## config.mk

```make
export PLATFORM = asap7
export DESIGN_NAME = io_bridge
export DESIGN_NICKNAME = d
export VERILOG_FILES = /design/src/rtl/io_bridge_pkg.sv /design/src/rtl/io_fifo.sv /design/src/rtl/io_bridge.sv
export SDC_FILE = /design/constraint.sdc
export NUM_CORES = 1
export LEC_CHECK = 0
export BUFFER_PORTS_ARGS = -buffer_cell BUFx2_ASAP7_75t_R
export CAP_MARGIN = 20
export CORE_MARGIN = 1
export CORE_UTILIZATION = 30
export CORNER = TC
export CTS_CLUSTER_DIAMETER = 10
export CTS_CLUSTER_SIZE = 25
export DETAILED_ROUTE_END_ITERATION = 8
export SYNTH_ARGS = -nofsm -noshare
export SYNTH_HDL_FRONTEND = slang
export SYNTH_SLANG_ARGS = --single-unit
```

## constraint.sdc

```tcl
# times in ps, capacitances in fF
create_clock -name clk -period 500 [get_ports clk]
set_clock_uncertainty 10 [all_clocks]
set_input_delay 0 -clock clk [delete_from_list [all_inputs] [get_ports clk]]
set_output_delay 0 -clock clk [all_outputs]
set_load 2 [all_outputs]
```

## src/rtl/io_bridge_pkg.sv

```systemverilog
// Shared defaults and bit positions for the CPU <-> external byte bridge.
package io_bridge_pkg;
  localparam int WIDTH_DEF = 8;
  localparam int DEPTH_DEF = 4;

  localparam int TX_FULL  = 3;
  localparam int TX_EMPTY = 2;
  localparam int RX_FULL  = 1;
  localparam int RX_EMPTY = 0;

  localparam int ERR_TX_OVF = 0;
  localparam int ERR_RX_UNF = 1;

  typedef struct packed {
    logic tx_full;
    logic tx_empty;
    logic rx_full;
    logic rx_empty;
  } status_t;
endpackage

```

## src/rtl/io_fifo.sv

```systemverilog
// Synchronous first-word-fall-through FIFO; head reads as zero while empty.
module io_fifo #(
  parameter int WIDTH = 8,
  parameter int DEPTH = 4
) (
  input  logic                     clk,
  input  logic                     rst,
  input  logic                     push,
  input  logic                     pop,
  input  logic [WIDTH-1:0]         data,
  output logic [WIDTH-1:0]         head,
  output logic                     full,
  output logic                     empty,
  output logic [$clog2(DEPTH):0]   count
);
  localparam int AW = $clog2(DEPTH);
  localparam logic [AW:0] FULL_CNT = (AW+1)'(DEPTH);

  logic [WIDTH-1:0] mem [DEPTH];
  logic [AW-1:0]    wr_ptr;
  logic [AW-1:0]    rd_ptr;
  logic             do_push;
  logic             do_pop;

  assign full    = (count == FULL_CNT);
  assign empty   = (count == '0);
  // Push is judged on the registered full flag, so a same-cycle pop never frees a slot.
  assign do_push = push && !full;
  assign do_pop  = pop && !empty;

  always_ff @(posedge clk) begin
    if (rst) begin
      wr_ptr <= '0;
      rd_ptr <= '0;
      count  <= '0;
    end else begin
      if (do_push) wr_ptr <= wr_ptr + AW'(1);
      if (do_pop)  rd_ptr <= rd_ptr + AW'(1);
      if (do_push && !do_pop)      count <= count + (AW+1)'(1);
      else if (do_pop && !do_push) count <= count - (AW+1)'(1);
    end
  end

  always_ff @(posedge clk) begin
    if (do_push && !rst) mem[wr_ptr] <= data;
  end

  assign head = empty ? '0 : mem[rd_ptr];
endmodule

```

## src/rtl/io_bridge.sv

```systemverilog
// Byte bridge between a CPU OUT/INP register pair and an external valid/ready stream.
// Handshake: a byte moves when valid and ready are both high at a rising edge; valid never
// drops and data never changes until that happens.
module io_bridge
  import io_bridge_pkg::*;
#(
  parameter int WIDTH = WIDTH_DEF,
  parameter int DEPTH = DEPTH_DEF
) (
  input  logic             clk,
  input  logic             rst,
  input  logic             cpu_out_wr,
  input  logic [WIDTH-1:0] cpu_out_data,
  input  logic             cpu_in_rd,
  output logic [WIDTH-1:0] cpu_in_data,
  output logic             cpu_in_valid,
  input  logic             err_clr,
  output logic             ext_tx_valid,
  output logic [WIDTH-1:0] ext_tx_data,
  input  logic             ext_tx_ready,
  input  logic             ext_rx_valid,
  input  logic [WIDTH-1:0] ext_rx_data,
  output logic             ext_rx_ready,
  output logic [3:0]       status,
  output logic [1:0]       err
);
  localparam int AW = $clog2(DEPTH);
  localparam logic [AW:0] FULL_CNT = (AW+1)'(DEPTH);

  logic          tx_full, tx_empty, rx_full, rx_empty;
  logic [AW:0]   tx_count, rx_count;
  logic [1:0]    err_set;
  status_t       st;

  io_fifo #(.WIDTH(WIDTH), .DEPTH(DEPTH)) u_tx (
    .clk   (clk),
    .rst   (rst),
    .push  (cpu_out_wr),
    .pop   (ext_tx_ready),
    .data  (cpu_out_data),
    .head  (ext_tx_data),
    .full  (tx_full),
    .empty (tx_empty),
    .count (tx_count)
  );

  io_fifo #(.WIDTH(WIDTH), .DEPTH(DEPTH)) u_rx (
    .clk   (clk),
    .rst   (rst),
    .push  (ext_rx_valid),
    .pop   (cpu_in_rd),
    .data  (ext_rx_data),
    .head  (cpu_in_data),
    .full  (rx_full),
    .empty (rx_empty),
    .count (rx_count)
  );

  assign ext_tx_valid = !tx_empty;
  assign cpu_in_valid = !rx_empty;
  assign ext_rx_ready = !rx_full;

  always_comb begin
    st.tx_full  = (tx_count == FULL_CNT);
    st.tx_empty = (tx_count == '0);
    st.rx_full  = (rx_count == FULL_CNT);
    st.rx_empty = (rx_count == '0);
  end
  assign status = st;

  always_comb begin
    err_set             = '0;
    err_set[ERR_TX_OVF] = cpu_out_wr && tx_full;
    err_set[ERR_RX_UNF] = cpu_in_rd && rx_empty;
  end

  // A new error in the same cycle as err_clr wins, so the flag stays set.
  always_ff @(posedge clk) begin
    if (rst) err <= '0;
    else     err <= (err & {2{~err_clr}}) | err_set;
  end
endmodule
```

### Yosys cells after proc, flatten, opt, wreduce, memory -nomap -nowiden

Memories as Yosys holds them, arrays and structs flattened. A register that Yosys moved wholly into a read port is not among the register bits.
Index checks and enable logic that the tools add are counted.

| operators by class | value |
|---|---|
| $lt $le $gt $ge | 0 |
| eq/ne operators | 2 |
| add/subtract/negate cells | 8 |
| $mul | 0 |
| muxes and demuxes | 14 |
| reductions and logical operators | 25 |
| bitwise gates (word level) | 3 |
| divide/modulo/power cells | 0 |
| shifts and indexed selects | 0 |

Operator list:

| kind | count |
|---|---|
| $mux 8 | 2 |
| $logic_and 1x1->1 | 12 |
| $mux 3 | 4 |
| $logic_not 1->1 | 9 |
| $add 2x1->2 const B | 4 |
| $mux 2 | 4 |
| $add 3x1->3 const B | 2 |
| $eq 3x3->1 const B | 2 |
| $logic_not 3->1 | 2 |
| $sub 3x1->3 const B | 2 |
| $mux 1 | 4 |
| $reduce_bool 2->1 | 2 |
| $and 2x2->2 | 1 |
| $or 2x2->2 | 1 |
| $not 1->1 | 1 |

| storage, ports and cells | value |
|---|---|
| bits in read-only memories | 0 |
| latch bits | 0 |
| output and inout bits | 25 |
| memories | 2 |
| memory bits (writable) | 64 |
| word-level logic and storage cells | 61 |
| register bits after elaboration | 16 |
| input bits | 23 |

Memory list:

| memory | words | bits a word | read ports | clocked after memory_dff | write ports | RTL line | RTL |
|---|---|---|---|---|---|---|---|
| u_rx.mem | 4 | 8 | 1 | 1 | 1 | io_fifo.sv:19 | `logic [WIDTH-1:0] mem [DEPTH];` |
| u_tx.mem | 4 | 8 | 1 | 1 | 1 | io_fifo.sv:19 |  |

### Depth between registers and ports, before layout

Gate-level depths: netlist of the first run.

| depth | value |
|---|---|
| depth in word-level cells | 7 |
| mapped depth | 10 |
| gate-level depth less buffers | 9 |

### Hierarchy

From an unflattened synthesis of the first run, not the netlist that was laid out.

| unflattened totals | value |
|---|---|
| cell total of the unflattened synthesis | 501 |
| area, all modules | 61.163 sq um |

By module, submodules not included:

| module | area each (sq um) | seq. area each (sq um) | cells each | times used |
|---|---|---|---|---|
| io_fifo | 29.568 | 11.956 | 239 | 2 |
| io_bridge | 2.027 | 0.583 | 23 | 1 |

### Least setup slack after synthesis of the first run

Ideal clock, no wire load.

| path | value |
|---|---|
| path kind | register to register |
| start point | reg u_rx.count[1] |
| end point | reg u_rx.count[2] |
| period minus slack after synthesis | 335.2 ps |
| required time | 468.5 ps |
| data arrival time | 303.7 ps |
| path buffers | 0 |
| setup slack | 164.8 ps |
| setup time | 21.5 ps |
| cell stages (with the launch flop) | 10 |
| path through | DFFHQNx1 AND2x2 AND2x2 INVx1 OA211x2 FAx1 INVx1 OR3x1 AND4x1 AOI21x1 |

| between the ends | value |
|---|---|
| longest elaborated chain between the ends | 6 |
| elaborated cells between the ends (all ways) | 15 |
| classes of those cells | add/sub (2); eq/ne (1); mux (2); reduce/logical (10) |

RTL lines:

| what | RTL line | RTL |
|---|---|---|
| start, declared | io_fifo.sv:14 | `output logic [$clog2(DEPTH):0] count` |
| start signal, assigned | io_fifo.sv:39 | `if (do_push && !do_pop) count <= count + (AW+1)'(1);` |
| start signal, assigned | io_fifo.sv:40 | `else if (do_pop && !do_push) count <= count - (AW+1)'(1);` |
| $eq 3x3->1 * | io_fifo.sv:25 | `assign full = (count == FULL_CNT);` |
| via rx_full | io_bridge.sv:30 | `logic tx_full, tx_empty, rx_full, rx_empty;` |
| $logic_not 1->1 * | - |  |
| via ext_rx_ready | io_bridge.sv:23 | `output logic ext_rx_ready,` |
| $logic_and 1x1->1 * | io_fifo.sv:28 | `assign do_push = push && !full;` |
| $logic_not 1->1 | io_fifo.sv:40 |  |
| $logic_and 1x1->1 | io_fifo.sv:40 |  |
| $reduce_bool 2->1 (no source line) | - |  |

The timed path passes the listed nets; every way through them passes the cells marked *. The select of a mux whose other input is x is not followed.
A chain may end at the register's enable or synchronous reset.

### Worst setup path after layout of the first run

| path | value |
|---|---|
| start point | reg u_rx.count[1] |
| end point | reg u_rx.count[2] |

| between the ends | value |
|---|---|
| longest elaborated chain between the ends | 6 |
| elaborated cells between the ends (all ways) | 15 |
| classes of those cells | add/sub (2); eq/ne (1); mux (2); reduce/logical (10) |

RTL lines:

| what |
|---|
| branches (longest 6 deep; another with $sub 3x1->3) |

Several ways; the timed one is not identified. The select of a mux whose other input is x is not followed.

==> results, run 1 <==
- The classification of the worst setup path is reg -> reg.
- The fraction of post-synthesis cell area in the top cell type by area is 0.390.
- The kind of capture point of the worst setup path is a register.
- The number of sinks handled by clock tree synthesis is between 80 and 90.
- The total overflow left after global routing is 0.
- The worst slack at placement is ~130 ps.
- Compared with the post-synthesis result, the final layout area differs by 17.6%.
- Counting instances in the post-synthesis netlist gives the leading cell types as 84 x DFFHQNx1_ASAP7_75t_R, 80 x INVx1_ASAP7_75t_R, 42 x AND4x1_ASAP7_75t_R.
- The actual slew at the worst max-slew pin is ~270 ps.
- The final hold slack is between 1 and 1.5 ps.
- The dominant delay contributor by cell family on the critical path is simple AND/OR/NAND/NOR gates.
- Setup repair after global routing left no endpoint under its margin.
- The maximum clock rate is between 2 and 3 GHz.
- The number of placement rows is 53.
- The combined buffer and inverter count along the critical path is 3.
- The biggest area contributor in the post-synthesis netlist is DFFHQNx1_ASAP7_75t_R.
- The M4 layer wire length in the routed design is 86 µm.
- Counting buffers and inverters, the worst setup path is 9 cells deep.
- The finished layout cell area is about 74 µm².
- Measured in cells, the most critical reg-to-reg path has a length of 9.
- Dividing the detail-routed wire length by the instance count gives 1.81 µm.
- The final hold violation count came to 0.
- Following the worst setup path forward leads to its endpoint at u_rx.count[2].
- Adding up every negative setup slack in the final design gives 0 ps.
- The total standard cell area after synthesis is between 60 and 70 µm².
- For this run, the share of the core covered by cells in the final layout is 0.358.
- The synthesized netlist contains 37 unique library cells.
- The area of the die is 271 µm².
- The first-pass GRT wire length is approximately 2100 µm.
- The startpoint of the worst setup timing path is u_rx.count[1].
- The mean cell area of the mapped netlist is 0.124 µm².
- Of the cells placed in the final design, the portion with a size suffix greater than 1 is 0.427.
- The worst-case headroom to the max-slew limit is 0.145.
- TritonCTS built the clock tree.
- The post-route M2 wirelength is 534 µm.
- In this run the worst path has a maximum fanout of 12.
- At the end of routability-driven placement, the weighted congestion stood at 0.544.
- In the post-synthesis netlist, the cell with the most instances is DFFHQNx1_ASAP7_75t_R.
- The total wire length after detailed routing is about 1300 µm.
- The via count of the first global-routing pass was 4554.
- The final route contains around 4800 vias.
- The final max-slew violation count is 0.
- For this run, design rule violations remaining after detail routing come to 0.
- Counting flops and latches in the post-synthesis netlist gives 84.
- The starting DRC count in detailed routing is ~100.
- The height of the die is 16.5 µm.
- The path class of the tightest hold or removal check is in -> reg.
- Counting flops with an async set or reset pin after synthesis yields a share of 0.
- The count of inserted antenna diode cells is 0.
- The die extent in x is roughly 16 µm.
- For this run, the post-layout net count is around 630.
- The capture instance of the worst register-to-register path is u_rx.count[2].
- For the worst setup path, the data required time is 545 ps.
- The top flip-flop cell by instance count after synthesis is DFFHQNx1_ASAP7_75t_R.
- The number of warnings reported in the yosys synthesis log is 1.
- The signal on the critical path passes through NAND3x1 > INVx1 > OA211x2 > FAx1 > INVx1 > OR3x1 > AND4x1 > AOI21x1 > BUFx2.
- The analysis attributes to cell leakage a power of 62.1 nW.
- The clock root buffer is BUFx4_ASAP7_75t_R.
- The number of antenna-violating nets in the routed design is 0.
- The net count after synthesis is 530.
- The run finished with clean final reports.
- The placed instance area is 65.6 µm².
- STA classifies the critical path startpoint as a register.
- The post-detailed-placement half-perimeter wirelength is roughly 860 µm.
- In this run the tool buffered the top-level ports with 47 buffer cells.
- In this run the critical register-to-register path is launched from u_rx.count[1].
- The clock transition at the registers of the reported paths is 27 ps.
- The worst vdd rail ir drop is 2.44 mV.
- The detailed-routed wire length on M3 is about 630 µm.
- The first detailed-routing pass ran for 3 iterations.
- The cell occurring most often along the worst timing path is INVx1_ASAP7_75t_R.
- At the later pin of the worst-skew pair, clock insertion delay measures 66 ps.
- The final worst-path cycle share is 0.784.
- The share of the Yosys chip area taken by registers is 0.390.
- After detailed routing, the number of vias per cell comes to between 6 and 7.
- The worst-path cell with the longest stage delay is DFFHQNx1_ASAP7_75t_R.
- Data on the critical path arrives at its endpoint at 437 ps.
- In the global route stage, overall resource usage came out at 0.0601.
- The layout has about 980 filler cells.
- The launch instance of the worst min-delay path is rst.
- Pin placement for this block handled 48 I/O pins.
- For this design the ratio of total power to cell area is between 10000 and 15000 mW/mm².
- After clock tree synthesis, the setup repair step added 0 buffers.
- Sorting the synthesized cells by area gives the leading types as DFFHQNx1_ASAP7_75t_R 39%, OA211x2_ASAP7_75t_R 6.9%, AND4x1_ASAP7_75t_R 6.8%.
- The maximum number of pins on one net before global-route repair is 33.
- Setup violations remaining at the end of the flow were counted as 0.
- The longest individual stage delay on the worst path is 80 ps.
- The H-tree was split into 3 levels.
- Setup slack on the worst reg-to-reg path comes out at 108 ps.
- In this run the deepest clock path goes through 2 buffers.
- Buffers inserted during clock tree synthesis total 9.
- The final critical-path setup slack is approximately 110 ps.
- The core footprint is approximately 210 µm².
- The cell count after synthesis came out at between 500 and 600.
- The shortest period the worst path allows is approximately 390 ps.
- The number of maximum-capacitance constraint violations is 0.
- For this configuration, the core starts out at a cell density of 0.305.
[power breakdown]
| part | leakage [nW] | switching (W) | internal (W) |
|---|---|---|---|
| logic | 40.4 | 0.000144 | 0.000178 |
| registers | 19.1 | 0.0000565 | 0.000320 |
| clock network | 2.59 | 0.0000732 | 0.0000680 |
[flip-flops by register name, summed over array words and instances (netlist names), named ones only]
signal	flops
u_rx.wr_ptr	2
u_tx.count	3
u_rx.rd_ptr	2
u_rx.count	3
u_tx.rd_ptr	2
u_rx.mem	32
u_tx.mem	32
err	2
u_tx.wr_ptr	2
[worst min-delay path, cell delays in order]
cell                 delay, ps
BUFx2_ASAP7_75t_R           13
BUFx2_ASAP7_75t_R           25
BUFx2_ASAP7_75t_R           40
AOI21x1_ASAP7_75t_R         14
[per-layer routing]
layer / share of wire / GRT usage / vias to the layer above
M7: 0 / 0 / -
M6: 0 / 0 / 0
M5: 0.040 / 0.0215 / 0
M4: 0.066 / 0.0171 / 51
M3: 0.48 / 0.119 / 218
M2: 0.41 / 0.135 / 2545
M1: - / - / 1949
[cells by family after synthesis]
logic type / share of synthesized area
AO/OA/AOI/OAI: 0.247
XOR/XNOR: 0.0102
adder cells (fa/ha/maj): 0.00325
buffers and inverters: 0.120
flip-flops: 0.390
AND/OR/NAND/NOR: 0.230
[worst min path at each step]
stage | to | slack [ps] | cells past startpoint
after global placement | u_rx.mem[1][7] | 21 | 2
after floorplan | u_rx.mem[1][0] | -2 | 1
final | u_tx.count[1] | 1 | 4
after detailed placement | u_rx.mem[1][7] | 21 | 2
after global routing | u_rx.count[0] | 2 | 6
after CTS | u_rx.count[0] | 2 | 6
[repair_timing]
| item | CTS | global route |
|---|---|---|
| gates resized for setup | 0 | 0 |
| hold buffers | 86 | 0 |
| hold endpoints to repair | 79 | 0 |
[layout make-up]
cell class,instances,area (µm²),share of cell area
Multi-Input combinational cell,297,30.8,0.417
Clock inverter,4,0.321,0.00434
Clock buffer,12,1.68,0.0227
Timing Repair Buffer,133,9.70,0.131
Tap cell,106,3.09,0.0418
Inverter,83,3.79,0.0513
Sequential cell,84,24.5,0.332
[stage by stage]
step | total power (W) | std cells
after global placement | 0.000681 | 617
after floorplan | 0.000638 | 506
after detailed placement | 0.000684 | 617
after global routing | 0.000869 | 719
final | 0.000839 | 719
after CTS | 0.000842 | 719
[cell usage in the layout, fill, tap and decap left out, types with 9 or more instances in the layout]
master and n:
BUFx2_ASAP7_75t_R 133, DFFHQNx1_ASAP7_75t_R 84, INVx1_ASAP7_75t_R 80, AND4x1_ASAP7_75t_R 42
NAND2x1_ASAP7_75t_R 39, OA21x2_ASAP7_75t_R 38, AO21x1_ASAP7_75t_R 38, OA211x2_ASAP7_75t_R 37
OR3x1_ASAP7_75t_R 20, AO21x2_ASAP7_75t_R 16, OR4x1_ASAP7_75t_R 12, AOI21x1_ASAP7_75t_R 11
AND2x2_ASAP7_75t_R 10, BUFx4_ASAP7_75t_R 9
(Power assumes the default switching activity.)
==> run 2: changes to the inputs <==
==> constraint.sdc (replaced) <==
# times in ps, capacitances in fF
create_clock -name clk -period 360 [get_ports clk]
set_clock_uncertainty 10 [all_clocks]
set_input_delay 0 -clock clk [delete_from_list [all_inputs] [get_ports clk]]
set_output_delay 0 -clock clk [all_outputs]
set_load 2 [all_outputs]
==> run 2 against run 1 <==
Net effect:
- wire length rose by 3.4%
- core utilization rose by 0.52 points
- fmax rose by 20%
- clock power rose by 29%
- power rose by 39%
- non-clock buffer count rose by 15
- sequential share of layout area fell by 0.48 points
- largest cell class unchanged
- largest power group unchanged
- first-iteration DRC count rose by 38%
- cell area rose by 1.5%
==> results, run 2 (synthesis gave the netlist of run 1 again) <==
- The worst-case headroom to the max-slew limit is 0.639 (was 0.145).
- The count of inserted antenna diode cells was 0 (unchanged).
- Highest-count cells in the layout ignoring fill and taps: 135 x BUFx2_ASAP7_75t_R, 84 x DFFHQNx1_ASAP7_75t_R, 80 x INVx1_ASAP7_75t_R (was 133 x BUFx2_ASAP7_75t_R, 84 x DFFHQNx1_ASAP7_75t_R, 80 x INVx1_ASAP7_75t_R).
- The final max-slew violation count is 0 (unchanged).
- The post-detailed-placement half-perimeter wirelength is 891 µm (was 865 µm).
- The count of buffers inserted at the top-level ports is 47 (unchanged).
- The clock root buffer is BUFx4_ASAP7_75t_R (unchanged).
- RSZ-0062 raised after global routing: false (unchanged).
- Leading registers by flop count: u_rx.mem: 32 flops, u_tx.mem: 32 flops (unchanged).
- The clock transition at the registers of the reported paths is 28 ps (was 27 ps).
- The die extent in x is 16.5 µm (unchanged).
- The power density over the cells is 15500 mW/mm² (was 11400 mW/mm²).
- The via density per instance is 6.63 (was 6.62).
- The maximum clock rate was 3.07 GHz (was 2.55 GHz).
- The final setup violation count was 0 (unchanged).
- The element type at the critical path start is a register (unchanged).
- The cell count of the worst reg-to-reg path came to 10 (was 9).
- The shortest period the worst path allows came to 326 ps (was 392 ps).
- The maximum number of pins on one net before global-route repair is 33 (unchanged).
- The post-route core utilization is 0.363 (was 0.358).
- The core footprint is 206 µm² (unchanged).
- The post-CTS setup buffer count is 0 (unchanged).
- The number of iterations in the first detailed-routing pass was 4 (was 3).
- The startpoint of the worst setup timing path is u_rx.count[1] (unchanged).
- The height of the die is 16.5 µm (unchanged).
- The post-CTS resize count is 0 (unchanged).
- The CTS tree is done (unchanged).
- The number of antenna-violating nets in the routed design is 0 (unchanged).
- The startpoint of the most critical register-to-register path is u_rx.count[1] (unchanged).
- The starting density of the core is 0.305 (unchanged).
- The number of placement rows was 53 (unchanged).
- The cell leakage power is 63.8 nW (was 62.1 nW).
- The dominant delay contributor by cell family on the critical path is simple AND/OR/NAND/NOR gates (unchanged).
- The number of H-tree levels is 3 (unchanged).
- The final worst-path cycle share is 0.904 (was 0.784).
- The total wire length after detailed routing is 1340 µm (was 1300 µm).
- The number of buffers created by CTS was 9 (unchanged).
- The post-layout net count is 647 (was 632).
- The arrival time of data at the critical path endpoint is 369 ps (was 437 ps).
- The first-pass GRT wire length is 2130 µm (was 2090 µm).
- The number of buffers added to fix hold violations after cts was 86 (unchanged).
- The total routing resource utilization after global routing was 0.0620 (was 0.0601).
- The leading cell type in the layout, fill and taps excluded is BUFx2_ASAP7_75t_R (unchanged).
- The DRC violation count after routing is 0 (unchanged).
- The later-pin clock latency in the skew report is 64 ps (was 66 ps).
- The longest individual stage delay on the worst path was 57 ps (was 80 ps).
- The fill cell total of the finished layout was 1022 (was 978).
- The count of pins on the block boundary is 48 (unchanged).
- Outcome: completed (unchanged).
- The type of the tightest min-delay check is in -> reg (unchanged).
- The maximum count of clock buffers along a single path is 2 (unchanged).
- The area of the die is 271 µm² (unchanged).
- The via count of the first global-routing pass is 4552 (was 4554).
- The kind of capture point of the worst setup path is a register (unchanged).
- Worst path cell trace: AND2x2 > AND2x2 > INVx1 > OA211x2 > FAx1 > INVx1 > OR3x1 > AND4x1 > AOI21x1 > BUFx2 (was NAND3x1 > INVx1 > OA211x2 > FAx1 > INVx1 > OR3x1 > AND4x1 > AOI21x1 > BUFx2).
- The via count of the routed design is 4861 (was 4763).
- The worst vdd rail ir drop was 3.06 mV (was 2.44 mV).
- The end point of the critical path is u_rx.count[2] (unchanged).
- The required time of the worst setup path is 404 ps (was 545 ps).
- The final hold violation count is 0 (unchanged).
- The actual slew at the worst max-slew pin is 115 ps (was 274 ps).
- The final estimated routing congestion in global placement is 0.533 (was 0.544).
- The worst-path cell with the longest stage delay is DFFHQNx1_ASAP7_75t_R (unchanged).
- The layout cell share with drive strength beyond 1 is 0.440 (was 0.427).
- The peak fanout along the critical path is 6 (was 12).
- The number of gates on the worst path with buffers counted is 10 (was 9).
- The starting DRC count in detailed routing is 139 (was 101).
- The growth of design area from synthesis to finish is 19.3% (was 17.6%).
- The classification of the worst setup path is reg -> reg (unchanged).
- The global route total overflow was 0 (unchanged).
- The final-layout setup total negative slack is 0 ps (unchanged).
- The routed length per placed instance came to 1.83 µm (was 1.81 µm).
- The number of maximum-capacitance constraint violations came to 0 (unchanged).
- The capture instance of the worst register-to-register path is u_rx.count[2] (unchanged).
- The register-to-register path setup slack is 34 ps (was 108 ps).
- The combined buffer and inverter count along the critical path is 3 (unchanged).
- The number of sinks handled by clock tree synthesis is 84 (unchanged).
-- run 2: worst min-delay path, stage by stage --
cell,delay (ps)
BUFx2_ASAP7_75t_R,15
BUFx2_ASAP7_75t_R,23
AND5x2_ASAP7_75t_R,34
OA21x2_ASAP7_75t_R,26
-- run 2: worst min path at each step --
stage	start	end	depth (start not counted)
final	cpu_out_wr	u_tx.mem[1][7]	4
after global routing	cpu_out_wr	u_tx.mem[1][7]	4
after CTS	ext_tx_ready	register	4
after detailed placement	ext_rx_data[3]	u_rx.mem[1][3]	2
after global placement	ext_rx_data[7]	u_rx.mem[1][7]	2
after floorplan	ext_rx_data[0]	u_rx.mem[1][0]	1
-- run 2: routing by layer --
metal / track usage / wire [µm]
M2: 0.138 / 527
M3: 0.126 / 667
M4: 0.0152 / 98
M5: 0.0229 / 49
M6: 0 / 0
M7: 0 / 0
-- run 2: layout make-up --
| class | instances | area, µm² | area share |
|---|---|---|---|
| Clock inverter | 2 | 0.175 | 0.00233 |
| Clock buffer | 13 | 1.60 | 0.0214 |
| Tap cell | 106 | 3.09 | 0.0412 |
| Inverter | 83 | 3.79 | 0.0506 |
| Timing Repair Buffer | 148 | 11.0 | 0.147 |
| Multi-Input combinational cell | 297 | 30.8 | 0.411 |
| Sequential cell | 84 | 24.5 | 0.327 |
-- run 2: metrics by stage --
| stage | setup slack (ps) | cells | instance area, µm² | power [W] | hold slack, ps |
|---|---|---|---|---|---|
| floorplan | 24.8 | 506 | 62.8 | 0.000886 | -1.80 |
| global placement | 59.5 | 631 | 66.8 | 0.000960 | 21.0 |
| detailed placement | 54.9 | 631 | 66.8 | 0.000964 | 21.7 |
| CTS | 38.9 | 732 | 74.9 | 0.00117 | 0.508 |
| global route | 24.3 | 733 | 75.0 | 0.00121 | 2.56 |
| finish | 34.5 | 733 | 75.0 | 0.00117 | 4.13 |
-- run 2: report_power, final --
| part | total, W | switching [W] | internal, W |
|---|---|---|---|
| registers | 0.000503 | 0.0000585 | 0.000444 |
| logic | 0.000481 | 0.000223 | 0.000258 |
| clock network | 0.000182 | 0.0000963 | 0.0000854 |
| total | 0.00117 | 0.000377 | 0.000788 |
==> run 3: changes to the inputs <==
--- a/config.mk
+++ b/config.mk
@@ -13,6 +13,7 @@
 export CTS_CLUSTER_DIAMETER = 10
 export CTS_CLUSTER_SIZE = 25
 export DETAILED_ROUTE_END_ITERATION = 8
+export MAX_ROUTING_LAYER = M5
 export SYNTH_ARGS = -nofsm -noshare
 export SYNTH_HDL_FRONTEND = slang
 export SYNTH_SLANG_ARGS = --single-unit
==> run 3 against run 2 <==
Net effect:
- clock-buffer cell count up 1
- cell area down 0.53%
- core utilization down 0.19 points
- wire length down 1.2%
- final cell count down 0.27%
- power down 1.7%
- flip-flop and latch count unchanged
- die area unchanged
- clock power down 11%
- sequential share of layout area up 0.17 points
- register-to-register slack about the same
- global-route usage up 1.8 points
- critical path type unchanged
- largest power group unchanged
==> results, run 3 (synthesis gave the netlist of run 1 again) <==
- The post-CTS setup buffer count was 0 (unchanged).
- The final max-slew violation count is 0 (unchanged).
- The growth of design area from synthesis to finish is 18.7% (was 19.3%).
- The count of pins on the block boundary was 48 (unchanged).
- The number of placement rows is 53 (unchanged).
- The number of maximum-capacitance constraint violations is 0 (unchanged).
- The worst-case headroom to the max-slew limit is 0.648 (was 0.639).
- The leading cell type in the layout, fill and taps excluded is BUFx2_ASAP7_75t_R (unchanged).
- The height of the die is 16.5 µm (unchanged).
- The type of the tightest min-delay check is in -> reg (unchanged).
- The number of buffers created by CTS came to 9 (unchanged).
- The count of inserted antenna diode cells is 0 (unchanged).
- The area of the die is 271 µm² (unchanged).
- The final estimated routing congestion in global placement is 0.573 (was 0.533).
- The count of buffers inserted at the top-level ports came to 47 (unchanged).
- The number of H-tree levels came to 3 (unchanged).
- The post-route core utilization is 0.361 (was 0.363).
- The DRC violation count after routing was 0 (unchanged).
- Highest-count cells in the layout ignoring fill and taps: 135 x BUFx2_ASAP7_75t_R, 84 x DFFHQNx1_ASAP7_75t_R, 80 x INVx1_ASAP7_75t_R (unchanged).
- The final hold violation count came to 0 (unchanged).
- The total routing resource utilization after global routing is 0.0803 (was 0.0620).
- The total chip power is 0.00115 W (was 0.00117 W).
- The global route total overflow is 0 (unchanged).
- The power density over the cells is 15400 mW/mm² (was 15500 mW/mm²).
- The number of antenna-violating nets in the routed design is 0 (unchanged).
- Leading registers by flop count: u_rx.mem: 32 flops, u_tx.mem: 32 flops (unchanged).
- The clock root buffer is BUFx4_ASAP7_75t_R (unchanged).
- The via density per instance is 6.65 (was 6.63).
- The maximum count of clock buffers along a single path is 2 (unchanged).
- The routed length per placed instance came to 1.82 µm (was 1.83 µm).
- The final hold slack came to 3.67 ps (was 4.13 ps).
- The element type at the critical path start is a register (unchanged).
- The startpoint of the most critical register-to-register path is u_rx.count[1] (unchanged).
- The final setup violation count was 0 (unchanged).
- The via count of the first global-routing pass came to 4647 (was 4552).
- The later-pin clock latency in the skew report is 64 ps (about the same).
- The layout cell share with drive strength beyond 1 is 0.438 (was 0.440).
- The die extent in x is 16.5 µm (unchanged).
- Outcome: completed (unchanged).
- The via count of the routed design is 4861 (unchanged).
- The shortest period the worst path allows came to 326 ps (about the same).
- The cell leakage power was 63.2 nW (was 63.8 nW).
- The worst vdd rail ir drop is 4.08 mV (was 3.06 mV).
- The starting density of the core is 0.305 (unchanged).
- The final worst-path cycle share is 0.906 (was 0.904).
- The number of buffers added to fix hold violations after cts is 83 (was 86).
- The maximum number of pins on one net before global-route repair is 33 (unchanged).
- The starting DRC count in detailed routing is 94 (was 139).
- The actual slew at the worst max-slew pin is 113 ps (was 115 ps).
- The number of sinks handled by clock tree synthesis was 84 (unchanged).
- The post-CTS resize count is 0 (unchanged).
- The core footprint is 206 µm² (unchanged).
- The startpoint of the worst setup timing path is u_rx.count[1] (unchanged).
- The post-detailed-placement half-perimeter wirelength was 899 µm (was 891 µm).
- The arrival time of data at the critical path endpoint is 372 ps (was 369 ps).
- The maximum clock rate was 3.07 GHz (about the same).
- RSZ-0062 raised after global routing: false (unchanged).
- The number of iterations in the first detailed-routing pass is 4 (unchanged).
- The clock transition at the registers of the reported paths is 25 ps (was 28 ps).
- The first-pass GRT wire length is 2150 µm (was 2130 µm).
- The total wire length after detailed routing is 1330 µm (was 1340 µm).
- The classification of the worst setup path is reg -> reg (unchanged).
- The required time of the worst setup path is 406 ps (was 404 ps).
- The post-layout net count is 645 (was 647).
- The final-layout setup total negative slack is 0 ps (unchanged).
- The peak fanout along the critical path is 6 (unchanged).
- The launch instance of the worst min-delay path was ext_tx_ready (was cpu_out_wr).
- The CTS tree is done (unchanged).
- The kind of capture point of the worst setup path was a register (unchanged).
## run 3: cell types whose count changed in the layout (fill, tap and decap cells not counted), sizes merged
cell | previous run | this run
BUF | 161 | 160
INV | 85 | 84
## run 3: path summary, 6_finish.rpt
path / endpoint / slack [ps] / cells past startpoint
worst max register to register: u_rx.count[2] / 34 / 10
worst min-delay path: u_tx.count[1] / 4 / 5
worst min register to register: u_rx.mem[3][6] / 56 / 2
worst max-delay path: u_rx.count[2] / 34 / 10
## run 3: through the flow
step	setup slack, ps	cells	instance area [µm²]
6_report	33.9	731	74.6
5_1_grt	22.2	731	74.6
4_1_cts	37.3	729	74.4
3_5_place_dp	53.0	631	66.8
3_3_place_gp	59.5	631	66.8
2_1_floorplan	24.8	506	62.8
## run 3: power breakdown
group | internal (W) | total (W) | switching (W)
Clock | 0.0000709 | 0.000162 | 0.0000910
Combinational | 0.000258 | 0.000481 | 0.000223
Sequential | 0.000444 | 0.000502 | 0.0000582
## run 3: area by class of cell
cell class	instances	area (µm²)
Multi-Input combinational cell	297	30.8
Fill cell	1005	132
Tap cell	106	3.09
Clock inverter	1	0.0729
Clock buffer	14	1.46
Timing Repair Buffer	146	10.8
Sequential cell	84	24.5
Inverter	83	3.79
## run 3: critical path, cell delays in order, from the launching register on
cell                  delay, ps
DFFHQNx1_ASAP7_75t_R         56
AND2x2_ASAP7_75t_R           27
AND2x2_ASAP7_75t_R           29
INVx1_ASAP7_75t_R            14
OA211x2_ASAP7_75t_R          39
FAx1_ASAP7_75t_R             37
INVx1_ASAP7_75t_R            21
OR3x1_ASAP7_75t_R            32
AND4x1_ASAP7_75t_R           20
AOI21x1_ASAP7_75t_R          12
BUFx2_ASAP7_75t_R            21
## run 3: routing by layer
metal | global-route usage | wire, µm | up-vias
M1 | - | - | 1974
M2 | 0.138 | 539 | 2587
M3 | 0.122 | 637 | 247
M4 | 0.0144 | 91 | 53
M5 | 0.0270 | 59 | 0
M6 | - | 0 | 0
M7 | - | 0 | -
